$ cat src/rtl/seg7_pkg.sv
// Shared 7-segment constants, FSM state type and pattern decoder for the
// segment-bus receive path (and future encoder reuse).
package seg7_pkg;

  localparam int unsigned SEG_W = 7;

  // A..G patterns, bit6 = A ... bit0 = G
  localparam logic [SEG_W-1:0] SEG_0     = 7'b1111110;
  localparam logic [SEG_W-1:0] SEG_1     = 7'b0110000;
  localparam logic [SEG_W-1:0] SEG_2     = 7'b1101101;
  localparam logic [SEG_W-1:0] SEG_3     = 7'b1111001;
  localparam logic [SEG_W-1:0] SEG_4     = 7'b0110011;
  localparam logic [SEG_W-1:0] SEG_5     = 7'b1011011;
  localparam logic [SEG_W-1:0] SEG_6     = 7'b1011111;
  localparam logic [SEG_W-1:0] SEG_7     = 7'b1110000;
  localparam logic [SEG_W-1:0] SEG_8     = 7'b1111111;
  localparam logic [SEG_W-1:0] SEG_9     = 7'b1111011;
  localparam logic [SEG_W-1:0] SEG_BLANK = 7'b0000000;

  typedef enum logic [1:0] {
    IDLE   = 2'd0,
    SETTLE = 2'd1,
    LOCKED = 2'd2
  } seg7_state_e;

  typedef struct packed {
    logic       valid;
    logic       blank;
    logic [3:0] digit;
  } seg7_dec_t;

  function automatic seg7_dec_t seg7_decode(input logic [SEG_W-1:0] pat);
    seg7_dec_t d;
    d = '0;
    case (pat)
      SEG_0:     begin d.valid = 1'b1; d.digit = 4'd0; end
      SEG_1:     begin d.valid = 1'b1; d.digit = 4'd1; end
      SEG_2:     begin d.valid = 1'b1; d.digit = 4'd2; end
      SEG_3:     begin d.valid = 1'b1; d.digit = 4'd3; end
      SEG_4:     begin d.valid = 1'b1; d.digit = 4'd4; end
      SEG_5:     begin d.valid = 1'b1; d.digit = 4'd5; end
      SEG_6:     begin d.valid = 1'b1; d.digit = 4'd6; end
      SEG_7:     begin d.valid = 1'b1; d.digit = 4'd7; end
      SEG_8:     begin d.valid = 1'b1; d.digit = 4'd8; end
      SEG_9:     begin d.valid = 1'b1; d.digit = 4'd9; end
      SEG_BLANK: d.blank = 1'b1;
      default:   d = '0;
    endcase
    return d;
  endfunction

endpackage

$ cat src/rtl/seg7_stable_filter.sv
// Two-flop synchronizer, sample register and saturating stability counter
// for the asynchronous segment bus.
module seg7_stable_filter
  import seg7_pkg::*;
#(
  parameter int unsigned STABLE_CYCLES = 16
) (
  input  logic       clk_i,
  input  logic       rst_i,
  input  logic [7:0] seg_i,
  output logic [7:0] s_o,
  output logic       change_c_o,
  output logic       stable_hit_c_o
);

  localparam int unsigned CNT_W = $clog2(STABLE_CYCLES + 1);

  logic [7:0]       sync1_q, sync2_q, s_q, s_prev_q;
  logic [CNT_W-1:0] cnt_q, cnt_d;

  always_ff @(posedge clk_i) begin
    if (rst_i) begin
      sync1_q  <= '0;
      sync2_q  <= '0;
      s_q      <= '0;
      s_prev_q <= '0;
      cnt_q    <= '0;
    end else begin
      sync1_q  <= seg_i;
      sync2_q  <= sync1_q;
      s_q      <= sync2_q;
      s_prev_q <= s_q;
      cnt_q    <= cnt_d;
    end
  end

  // Count consecutive identical samples, saturating at STABLE_CYCLES
  always_comb begin
    cnt_d = cnt_q;
    if (s_q != s_prev_q) begin
      cnt_d = '0;
    end else if (cnt_q != CNT_W'(STABLE_CYCLES)) begin
      cnt_d = cnt_q + CNT_W'(1);
    end
  end

  assign s_o            = s_q;
  assign change_c_o     = (s_q != s_prev_q);
  assign stable_hit_c_o = (s_q == s_prev_q) && (cnt_q == CNT_W'(STABLE_CYCLES - 1));

endmodule

$ cat src/rtl/seg7_rx_decoder.sv
// Segment-bus receiver: waits for a stable pattern, then locks and decodes it.
// Optional SEG7_RX_SEQ_CHECK_EN adds seq_err for non-incrementing digit locks.
module seg7_rx_decoder
  import seg7_pkg::*;
#(
  parameter int unsigned STABLE_CYCLES = 16
) (
  input  logic       clk,
  input  logic       rst,
  input  logic [7:0] seg_ABCDEFG_DP,
  output logic [3:0] digit,
  output logic       digit_valid,
  output logic       dp,
  output logic       blank,
  output logic       pat_err,
  output logic       locked
`ifdef SEG7_RX_SEQ_CHECK_EN
  ,
  output logic       seq_err
`endif
);

  logic [7:0]  s;
  logic        change_c, stable_hit_c;
  seg7_dec_t   dec_c;
  seg7_state_e state_q, state_d;
  logic [3:0]  digit_q, digit_d;
  logic        valid_q, valid_d, dp_q, dp_d, blank_q, blank_d;
  logic        perr_q, perr_d, locked_q, locked_d, have_q, have_d;
`ifdef SEG7_RX_SEQ_CHECK_EN
  logic        seq_q, seq_d;
`endif

  seg7_stable_filter #(
    .STABLE_CYCLES (STABLE_CYCLES)
  ) u_filter (
    .clk_i          (clk),
    .rst_i          (rst),
    .seg_i          (seg_ABCDEFG_DP),
    .s_o            (s),
    .change_c_o     (change_c),
    .stable_hit_c_o (stable_hit_c)
  );

  assign dec_c = seg7_decode(s[7:1]);

  always_ff @(posedge clk) begin
    if (rst) begin
      state_q  <= IDLE;
      digit_q  <= '0;
      valid_q  <= 1'b0;
      dp_q     <= 1'b0;
      blank_q  <= 1'b0;
      perr_q   <= 1'b0;
      locked_q <= 1'b0;
      have_q   <= 1'b0;
`ifdef SEG7_RX_SEQ_CHECK_EN
      seq_q    <= 1'b0;
`endif
    end else begin
      state_q  <= state_d;
      digit_q  <= digit_d;
      valid_q  <= valid_d;
      dp_q     <= dp_d;
      blank_q  <= blank_d;
      perr_q   <= perr_d;
      locked_q <= locked_d;
      have_q   <= have_d;
`ifdef SEG7_RX_SEQ_CHECK_EN
      seq_q    <= seq_d;
`endif
    end
  end

  // Next-state and output update; digit/dp/blank hold unless a lock happens
  always_comb begin
    state_d  = state_q;
    digit_d  = digit_q;
    valid_d  = 1'b0;
    dp_d     = dp_q;
    blank_d  = blank_q;
    perr_d   = 1'b0;
    locked_d = locked_q;
    have_d   = have_q;
`ifdef SEG7_RX_SEQ_CHECK_EN
    seq_d    = 1'b0;
`endif
    case (state_q)
      IDLE: state_d = SETTLE;
      SETTLE: begin
        if (stable_hit_c) begin
          state_d  = LOCKED;
          locked_d = 1'b1;
          dp_d     = s[0];
          if (dec_c.valid) begin
            digit_d = dec_c.digit;
            blank_d = 1'b0;
            have_d  = 1'b1;
            if (!have_q || (dec_c.digit != digit_q)) begin
              valid_d = 1'b1;
`ifdef SEG7_RX_SEQ_CHECK_EN
              seq_d   = have_q &&
                        (dec_c.digit != ((digit_q == 4'd9) ? 4'd0 : digit_q + 4'd1));
`endif
            end
          end else if (dec_c.blank) begin
            blank_d = 1'b1;
          end else begin
            perr_d  = 1'b1;
            blank_d = 1'b0;
          end
        end
      end
      LOCKED: begin
        if (change_c) begin
          state_d  = SETTLE;
          locked_d = 1'b0;
        end
      end
      default: state_d = IDLE;
    endcase
  end

  assign digit       = digit_q;
  assign digit_valid = valid_q;
  assign dp          = dp_q;
  assign blank       = blank_q;
  assign pat_err     = perr_q;
  assign locked      = locked_q;
`ifdef SEG7_RX_SEQ_CHECK_EN
  assign seq_err     = seq_q;
`endif

endmodule

$ cat config.mk
export PLATFORM = ihp-sg13g2
export DESIGN_NAME = seg7_rx_decoder
export DESIGN_NICKNAME = d
export VERILOG_FILES = /design/src/rtl/seg7_pkg.sv /design/src/rtl/seg7_stable_filter.sv /design/src/rtl/seg7_rx_decoder.sv
export SDC_FILE = /design/constraint.sdc
export NUM_CORES = 1
export LEC_CHECK = 0
export BUFFER_PORTS_ARGS = -buffer_cell sg13g2_buf_2
export CAP_MARGIN = 5
export CORE_UTILIZATION = 46
export CTS_CLUSTER_SIZE = 5
export DETAILED_ROUTE_END_ITERATION = 10
export GPL_ROUTABILITY_DRIVEN = 0
export GPL_TIMING_DRIVEN = 0
export HOLD_SLACK_MARGIN = 0.15
export PLACE_DENSITY = 0.73
export SLEW_MARGIN = 20
export SYNTH_ARGS = -nofsm -noshare
export SYNTH_HDL_FRONTEND = slang
export SYNTH_SLANG_ARGS = --single-unit
$ cat constraint.sdc
create_clock -name clk -period 2.1 [get_ports clk]
set_clock_uncertainty 0.2 [all_clocks]
set_input_delay 0.42 -clock clk [delete_from_list [all_inputs] [get_ports clk]]
set_output_delay 0.42 -clock clk [all_outputs]
set_load 0.05 [all_outputs]
==> summary.md, run 1 <==
| Metric | Value |
|---|---|
| Clock Tree Buf Depth | `2` |
| Count of antenna-violating nets left after detailed routing | `0` |
| First-pass GRT wire length | `10400 um` |
| WL Metal4 | `87 um` |
| Post-synth design cell area | `4040 sq um` |
| Worst-path clk slew | `roughly 50 ps` |
| Period utilisation layout | `0.891` |
| # resized after CTS | `0` |
| CTS tree | `done` |
| CP Class | `register to register` |
| Critical path arrival | `1790 ps` |
| Synthesized flop and latch total | `49` |
| Die area | `16600 sq um` |
| Tap cells | `0` |
| Area contributors post-synth | `dfrbpq_1 59%, nor2b_1 8.7%, xnor2_1 4.7%` |
| Crit-path most repeated cell | `buf_1` |
| DIE HEIGHT | `around 130 um` |
| Routed WL | `approximately 6100 um` |
| Peak VDD IR | `1.86 mV` |
| Area share of the largest cell type after synthesis | `0.594` |
| Clock Tree Root | `buf_4` |
| Initial antenna violation count | `0` |
| CP endpoint kind | `register` |
| Max-fanout violation count | `0` |
| Worst path required time | `2020 ps` |
| CP peak stage delay | `200 ps` |
| Slew HR | `0.899` |
| Placed cell area | `4630 sq um` |
| Final setup viols | `0` |
| I/O Pins | `19` |
| Wire length on Metal2 | `3600 um` |
| Effective utilization at floorplan | `0.479` |
| Area grow syn2layout | `31.5%` |
| Vias in the first global route | `between 1.5k and 2k` |
| DR iter-0 viols | `68` |
| Layout Nets | `~340` |
| Wire per inst | `between 15 and 20 um` |
| Metal3 wire length | `2410 um` |
| Number of CTS-inserted buffers | `9` |
| GRT Util Overall | `0.0572` |
| Worst skew pair latency | `230 ps` |
| PortBufs | `17` |
| Post-route cell area | `5320 sq um` |
| Crit path max-delay family | `simple AND/OR/NAND/NOR gates` |
| Ys Warns | `1` |
| Final hold vios | `0` |
| P per Cell Area | `333 nW/um^2` |
| CTS Sinks | `49` |
| Worst Tran Pin Value | `roughly 250 ps` |
| CP Launch Type | `register` |
| Post-DP HPWL | `between 4000 and 5000 um` |
| Cells after synthesis | `209` |
| Core box area | `8450 sq um` |
| Seq/Total Area, Yosys | `0.594` |
| Max Cap Violations | `0` |
| Via-to-Cell Ratio | `4.82` |
| Largest net degree at the start of global routing | `9` |
| Critical path peak fanout | `8` |
| Die width | `approximately 130 um` |
| Cts hold-fix bufs | `32` |
| Min cycle time layout | `1870 ps` |
| Setup_tns | `0 ps` |
| Yosys cell types | `30` |
| Class of the worst hold path | `register to register` |
| Number of vias in the routed layout | `1606` |
| Pleak | `~220 nW` |
| # DRC | `0` |
| Inserted Diodes | `0` |
| Util after Layout | `0.630` |
| Global route total overflow | `0` |
| Worst path bufs/invs | `4` |
| Fmax | `around 530 MHz` |
| Worst-path cell chain | `buf_8 -> buf_1 -> xnor2_1 -> nand4_1 -> nor2_2 -> nand3_1 -> buf_4 -> buf_1 -> or2_1 -> mux2_1` |
| Share of cells above drive strength 1 | `0.0991` |
| Drt pass-1 iters | `4` |
| Area leader, netlist | `dfrbpq_1` |
| Row cnt | `24` |
| Top FF cell, synth | `dfrbpq_1` |
| Post-CTS setup buffers | `0` |
| Slowest-stage cell, CP | `dfrbpq_1` |
| Status | `finished, final reports clean` |
| H-tree lvl count | `3` |
| Most frequent cells in the layout | `49 x dfrbpq_1, 49 x tiehi, 39 x nor2b_1` |
| Avg Cell Area, Syn | `19.4 sq um` |
| Fin. max-slew vios | `0` |
| RSZ-0062 raised after global routing | `false` |
[registers in the layout, indices dropped and copies added (netlist names), 2 cells and up]
name               flops
u_filter.s_o           8
u_filter.s_prev_q      8
u_filter.sync1_q       8
u_filter.sync2_q       8
u_filter.cnt_q         5
digit                  4
state_q                2
[stage by stage]
step | total power, mW | std cells | setup slack [ps] | hold WS [ps]
final | 1.77 | 333 | 230 | 161
after global routing | 1.83 | 333 | 88.6 | 172
after CTS | 1.78 | 333 | 248 | 161
after detailed placement | 1.38 | 285 | 234 | 49.3
after global placement | 1.37 | 274 | 560 | 47.1
after floorplan | 1.36 | 257 | 703 | 46.4
[Yosys cell counts, drive strengths merged (5+ instances only)]
cell type,instances
nor2b,39
nor3,7
o21ai,5
nand4,5
inv,7
nand2,6
a21oi,9
mux2,5
nor2,14
or2,5
xnor2,13
buf,12
dfrbpq,49
[cell type report]
type	instances	area, sq um
fillers	444	3130
flip-flops and latches	49	2400
multi-input cells	140	1440
repair buffers	60	757
tie cells	49	356
plain buffers	12	161
clock buffers	9	131
clock inverters	7	38.1
inverters	7	38.1
[power breakdown]
part	internal [mW]	switching, mW	total [mW]
combinational	0.0583	0.0452	0.104
sequential	1.28	0.00717	1.29
clock	0.168	0.208	0.376
total	1.51	0.260	1.77
[layer usage]
layer | vias up | GRT usage | share of wire
Metal2 | 668 | 0.159 | 0.59
Metal3 | 14 | 0.0794 | 0.40
Metal5 | - | 0 | 0
Metal4 | 0 | 0 | 0.014
Metal1 | 924 | - | -
[path summary, 6_finish.rpt]
check                                       start           endpoint  slack, ps  cells past startpoint
worst min register to register  u_filter.cnt_q[1]  u_filter.cnt_q[1]        160                      2
worst max register to register    u_filter.s_o[4]           digit[3]        230                     10
worst min-delay path            u_filter.cnt_q[1]  u_filter.cnt_q[1]        160                      2
worst max-delay path              u_filter.s_o[4]           digit[3]        230                     10
[kinds of logic after synthesis]
kind of cell    synth area share
buf+inv                   0.0494
mux                       0.0224
other cells              0.00179
xor+xnor                  0.0574
flops                      0.594
compound gates            0.0556
simple gates               0.220
[worst register-to-register path, delay by kind of cell, from the launching register on]
| kind | cells | stage delay (ps) |
|---|---|---|
| multiplexers | 1 | 150 |
| buffers and inverters | 4 | 480 |
| flip-flops | 1 | 200 |
| XOR/XNOR | 1 | 130 |
| AND/OR/NAND/NOR | 4 | 600 |
No activity file was read; power rests on OpenSTA's default activity.
==> run 2, diff against run 1 <==
--- a/config.mk
+++ b/config.mk
@@ -13,7 +13,7 @@
 export GPL_ROUTABILITY_DRIVEN = 0
 export GPL_TIMING_DRIVEN = 0
 export HOLD_SLACK_MARGIN = 0.15
-export PLACE_DENSITY = 0.73
+export PLACE_DENSITY_LB_ADDON = 0.25
 export SLEW_MARGIN = 20
 export SYNTH_ARGS = -nofsm -noshare
 export SYNTH_HDL_FRONTEND = slang
==> summary.md, run 2 (synthesis gave the netlist of run 1 again) <==
| Metric | Value |
|---|---|
| Post-DP HPWL | `~4000 um` |
| Setup_tns | `0 ps` |
| Layout Nets | `337` |
| Slew HR | `0.903` |
| RSZ-0062 raised after global routing | `false` |
| Die area | `between 15000 and 20000 sq um` |
| Worst path required time | `2020 ps` |
| Final hold vios | `0` |
| PortBufs | `17` |
| Fmax | `526 MHz` |
| DR iter-0 viols | `48` |
| CP endpoint kind | `register` |
| Via-to-Cell Ratio | `4.70` |
| Fillers | `426` |
| CP Class | `register to register` |
| Core box area | `8450 sq um` |
| Routed WL | `approximately 6000 um` |
| Final setup viols | `0` |
| First-pass GRT wire length | `9890 um` |
| CP Launch Type | `register` |
| Place WS | `243 ps` |
| I/O Pins | `19` |
| Count of antenna-violating nets left after detailed routing | `0` |
| Max-fanout violation count | `0` |
| GRT Util Overall | `0.0552` |
| Clock Tree Buf Depth | `2` |
| CTS Sinks | `49` |
| Metal3 wire length | `2280 um` |
| Min cycle time layout | `1900 ps` |
| Number of vias in the routed layout | `1562` |
| Worst Tran Pin Value | `244 ps` |
| Status | `finished, final reports clean` |
| Max Cap Violations | `0` |
| Period utilisation layout | `0.906` |
| Die width | `around 130 um` |
| Number of CTS-inserted buffers | `9` |
| Largest net degree at the start of global routing | `9` |
| # DRC | `0` |
| Initial antenna violation count | `0` |
| WL Metal4 | `58 um` |
| Row cnt | `24` |
| Effective utilization at floorplan | `0.479` |
| Worst-path clk slew | `around 60 ps` |
| Share of cells above drive strength 1 | `0.0994` |
| CTS tree | `done` |
| Pleak | `229 nW` |
| Critical path peak fanout | `8` |
| Total Power | `approximately 1.8 mW` |
| Area grow syn2layout | `31.1%` |
| Global route total overflow | `0` |
| Inserted Diodes | `0` |
| Final setup margin | `197 ps` |
| Util after Layout | `0.628` |
| Fin. max-slew vios | `0` |
| Post-CTS setup buffers | `0` |
| Wire per inst | `17.8 um` |
| Tap cells | `0` |
| Clock Tree Root | `buf_4` |
| Drt pass-1 iters | `4` |
| Critical path arrival | `1820 ps` |
| H-tree lvl count | `3` |
| P per Cell Area | `334 nW/um^2` |
| Class of the worst hold path | `register to register` |
| Peak VDD IR | `about 1.8 mV` |
| Vias in the first global route | `roughly 1.7k` |
| Worst skew pair latency | `240 ps` |
| Most frequent cells in the layout | `49 x dfrbpq_1, 49 x tiehi, 39 x nor2b_1` |
| Wire length on Metal2 | `3570 um` |
| DIE HEIGHT | `129 um` |
==> run 2: per-stage QoR <==
stage	std cells	hold WS (ps)	cell area, sq um
after global routing	332	184	5300
after CTS	332	161	5300
after detailed placement	285	49.4	4630
final	332	154	5300
after global placement	274	47.1	4550
after floorplan	257	46.4	4390
==> run 2: cell type report <==
| type | count | area [sq um] | area share |
|---|---|---|---|
| tie | 49 | 356 | 0.0671 |
| buffer | 12 | 161 | 0.0305 |
| clock buffer | 9 | 131 | 0.0246 |
| clock inverter | 7 | 38.1 | 0.00719 |
| multi-input combinational | 140 | 1440 | 0.271 |
| inverter | 7 | 38.1 | 0.00719 |
| sequential | 49 | 2400 | 0.453 |
| timing repair buffer | 59 | 740 | 0.140 |
==> run 2: path summary, 6_finish.rpt <==
kind,slack [ps],from,endpoint,cells past startpoint
hold / removal,150,state_q[1],state_q[0],2
hold reg to reg,150,state_q[1],state_q[0],2
setup reg to reg,200,u_filter.s_o[2],digit[3],10
setup / recovery,200,u_filter.s_o[2],digit[3],10
==> run 2: worst max-delay path: stages (launching register included) <==
cell	delay [ps]
dfrbpq_1	200
buf_8	70
buf_1	150
xnor2_1	140
nand4_1	190
nor2_2	130
nand3_1	100
buf_4	90
buf_1	160
or2_1	190
mux2_1	150
==> run 2: repair_timing <==
item	4_1_cts	5_1_grt
hold endpoints to repair	31	0
hold buffers	31	0
setup endpoints to repair	0	0
resized for setup	0	0
==> run 2: power breakdown <==
part / internal (mW) / switching, mW / total, mW
combinational: 0.0583 / 0.0443 / 0.103
sequential: 1.28 / 0.00707 / 1.29
clock: 0.168 / 0.211 / 0.379
total: 1.51 / 0.263 / 1.77
==> run 2: layer usage <==
| metal | share of wire | GRT usage | vias up |
|---|---|---|---|
| Metal3 | 0.39 | 0.0790 | 6 |
| Metal5 | 0 | 0 | - |
| Metal1 | - | - | 925 |
| Metal4 | 0.0098 | 0 | 0 |
| Metal2 | 0.60 | 0.151 | 631 |
==> run 3, diff against run 2 <==
--- a/config.mk
+++ b/config.mk
@@ -14,7 +14,7 @@
 export GPL_TIMING_DRIVEN = 0
 export HOLD_SLACK_MARGIN = 0.15
 export PLACE_DENSITY_LB_ADDON = 0.25
-export SLEW_MARGIN = 20
 export SYNTH_ARGS = -nofsm -noshare
 export SYNTH_HDL_FRONTEND = slang
+export SYNTH_HIERARCHICAL = 1
 export SYNTH_SLANG_ARGS = --single-unit
==> summary.md, run 3 <==
| Metric | Value |
|---|---|
| CTS Sinks | `between 40 and 50` |
| Number of CTS-inserted buffers | `9` |
| Avg Cell Area, Syn | `20.0 sq um` |
| RR Startpoint | `u_filter/s_o[4]` |
| Peak VDD IR | `3.16 mV` |
| PortBufs | `18` |
| Max Cap Violations | `0` |
| DIE HEIGHT | `127 um` |
| Final setup viols | `0` |
| I/O Pins | `19` |
| Most instantiated library cell after synthesis | `dfrbpq_1` |
| Area leader, netlist | `dfrbpq_1` |
| Critical path arrival | `1800 ps` |
| CTS tree | `done` |
| CP Launch Type | `register` |
| Yosys cell types | `29` |
| H-tree lvl count | `3` |
| Crit path max-delay family | `simple AND/OR/NAND/NOR gates` |
| Fmax | `528 MHz` |
| Count of antenna-violating nets left after detailed routing | `0` |
| Min cycle time layout | `1900 ps` |
| Initial antenna violation count | `0` |
| Synthesized flop and latch total | `49` |
| Largest net degree at the start of global routing | `9` |
| Post-DP HPWL | `3810 um` |
| Final hold vios | `0` |
| Pleak | `203 nW` |
| Clock Tree Root | `buf_4` |
| Area grow syn2layout | `34.0%` |
| Die area | `16100 sq um` |
| Core box area | `around 7900 sq um` |
| Status | `finished, final reports clean` |
| Cells after synthesis | `slightly below 200` |
| Area share of the largest cell type after synthesis | `0.620` |
| Row cnt | `23` |
| Effective utilization at floorplan | `0.488` |
| Routed WL | `5760 um` |
| R2r setup slk | `a little over 200 ps` |
| Number of vias in the routed layout | `1558` |
| Critical path peak fanout | `8` |
| # DRC | `0` |
| Tap cells | `0` |
| Ys Warns | `4` |
| First-pass GRT wire length | `9710 um` |
| Area contributors post-synth | `dfrbpq_1 62%, nor2b_1 8.2%, xnor2_1 4.1%` |
| Setup_tns | `0 ps` |
| Total Power | `1.76 mW` |
| Hold path depth | `3` |
| Class of the worst hold path | `register to register` |
| Inst Count DP | `269` |
| Worst skew pair latency | `230 ps` |
| Hold EP | `blank` |
| Clock Tree Buf Depth | `2` |
| Worst-path cell chain | `buf_2 -> xnor2_1 -> nand4_1 -> buf_4 -> nor4_1 -> nand2_2 -> nor2_2 -> buf_2 -> o21ai_1 -> buf_4 -> or2_1 -> a21oi_2` |
| Max-fanout violation count | `0` |
| CP Class | `register to register` |
| Global route total overflow | `0` |
| Share of cells above drive strength 1 | `0.125` |
| GRT Util Overall | `0.0566` |
| Vias in the first global route | `around 1.6k` |
| CP endpoint kind | `register` |
| CP peak stage delay | `210 ps` |
| Inserted Diodes | `0` |
| Period utilisation layout | `0.903` |
| P per Cell Area | `340 nW/um^2` |
| Worst path bufs/invs | `4` |
| Seq/Total Area, Yosys | `0.620` |
| Post-synth design cell area | `roughly 3900 sq um` |
| Worst-path clk slew | `50 ps` |
| DR iter-0 viols | `64` |
| Slew HR | `0.897` |
| Fin cells | `320` |
| Worst Tran Pin Value | `257 ps` |
| Top FF cell, synth | `dfrbpq_1` |
| Worst reg2reg path endpoint | `digit[1]` |
| Die width | `127 um` |
| RSZ-0062 raised after global routing | `false` |
| Synth top cells by count | `49 x dfrbpq_1, 35 x nor2b_1, 13 x nand2_1` |
| Wire per inst | `18.0 um` |
| Drt pass-1 iters | `4` |
| Slowest-stage cell, CP | `dfrbpq_1` |
| Fillers | `390` |
| Hold Startpoint | `blank` |
| Layout Nets | `325` |
| Place WS | `around 22 ps` |
| Worst path required time | `2010 ps` |
| Fin. max-slew vios | `0` |
| Most frequent cells in the layout | `49 x dfrbpq_1, 49 x tiehi, 35 x nor2b_1` |
| Final setup margin | `205 ps` |
| R2R cell count | `12` |
| Via-to-Cell Ratio | `approximately 4.9` |
## run 3: logic make-up after synthesis
family | count (synthesis) | share of synthesized area
AOI/OAI and AO/OA | 20 | 0.0510
xor gates and xnor gates | 17 | 0.0637
buffers and inverters | 11 | 0.0314
DFF | 49 | 0.620
muxes | 1 | 0.00469
other | 2 | 0.00375
and+or+nand+nor | 94 | 0.225
## run 3: what timing repair did
item,in CTS,in global routing
gates resized for setup,0,5
hold buffers,33,0
cloned,0,0
endpoints found under the hold margin,33,0
setup buffers,2,0
setup endpoints to repair,2,6
## run 3: worst min-delay path: stages (launching register included)
cell and delay (ps):
dfrbpq_1 180, nor2b_1 70, a21oi_1 50, nor2_1 30
## run 3: layout make-up
cell class	count	area, sq um	area share
inverters	3	16.3	0.00315
clock inverters	7	38.1	0.00734
tie cells	49	356	0.0685
repair buffers	63	804	0.155
clock buffers	9	131	0.0252
flip-flops and latches	49	2400	0.463
multi-input cells	132	1340	0.258
plain buffers	8	105	0.0203
## run 3: metal layers
metal | wire length (um) | part of all wire | vias to the layer above | GRT usage
Metal1 | - | - | 891 | -
Metal2 | 3470 | 0.60 | 634 | 0.164
Metal3 | 2110 | 0.37 | 33 | 0.0736
Metal4 | 176 | 0.031 | 0 | 0
Metal5 | 0 | 0 | - | 0
## run 3: worst max path at each step
stage / start / slack (ps) / depth (start not counted) / end
after detailed placement: u_filter/s_o[4] / 20 / 11 / digit[1]
after global placement: u_filter/s_o[4] / 150 / 9 / digit[1]
final: u_filter/s_o[4] / 200 / 12 / digit[1]
after floorplan: u_filter/s_o[4] / 420 / 9 / digit[1]
after global routing: u_filter/s_o[4] / 20 / 12 / digit[1]
after CTS: u_filter/s_o[4] / 60 / 12 / digit[1]
## run 3: power by group
group	total, mW	switching, mW	internal, mW
registers	1.29	0.00831	1.28
logic	0.102	0.0431	0.0585
clock network	0.369	0.201	0.168
## run 3: stage by stage
stage	hold WS, ps	util	instance area [sq um]
final	160	0.654	5190
after CTS	167	0.653	5180
after detailed placement	47.8	0.561	4450
after floorplan	46.4	-	4210
after global placement	47.5	0.552	4380
after global routing	188	0.654	5190
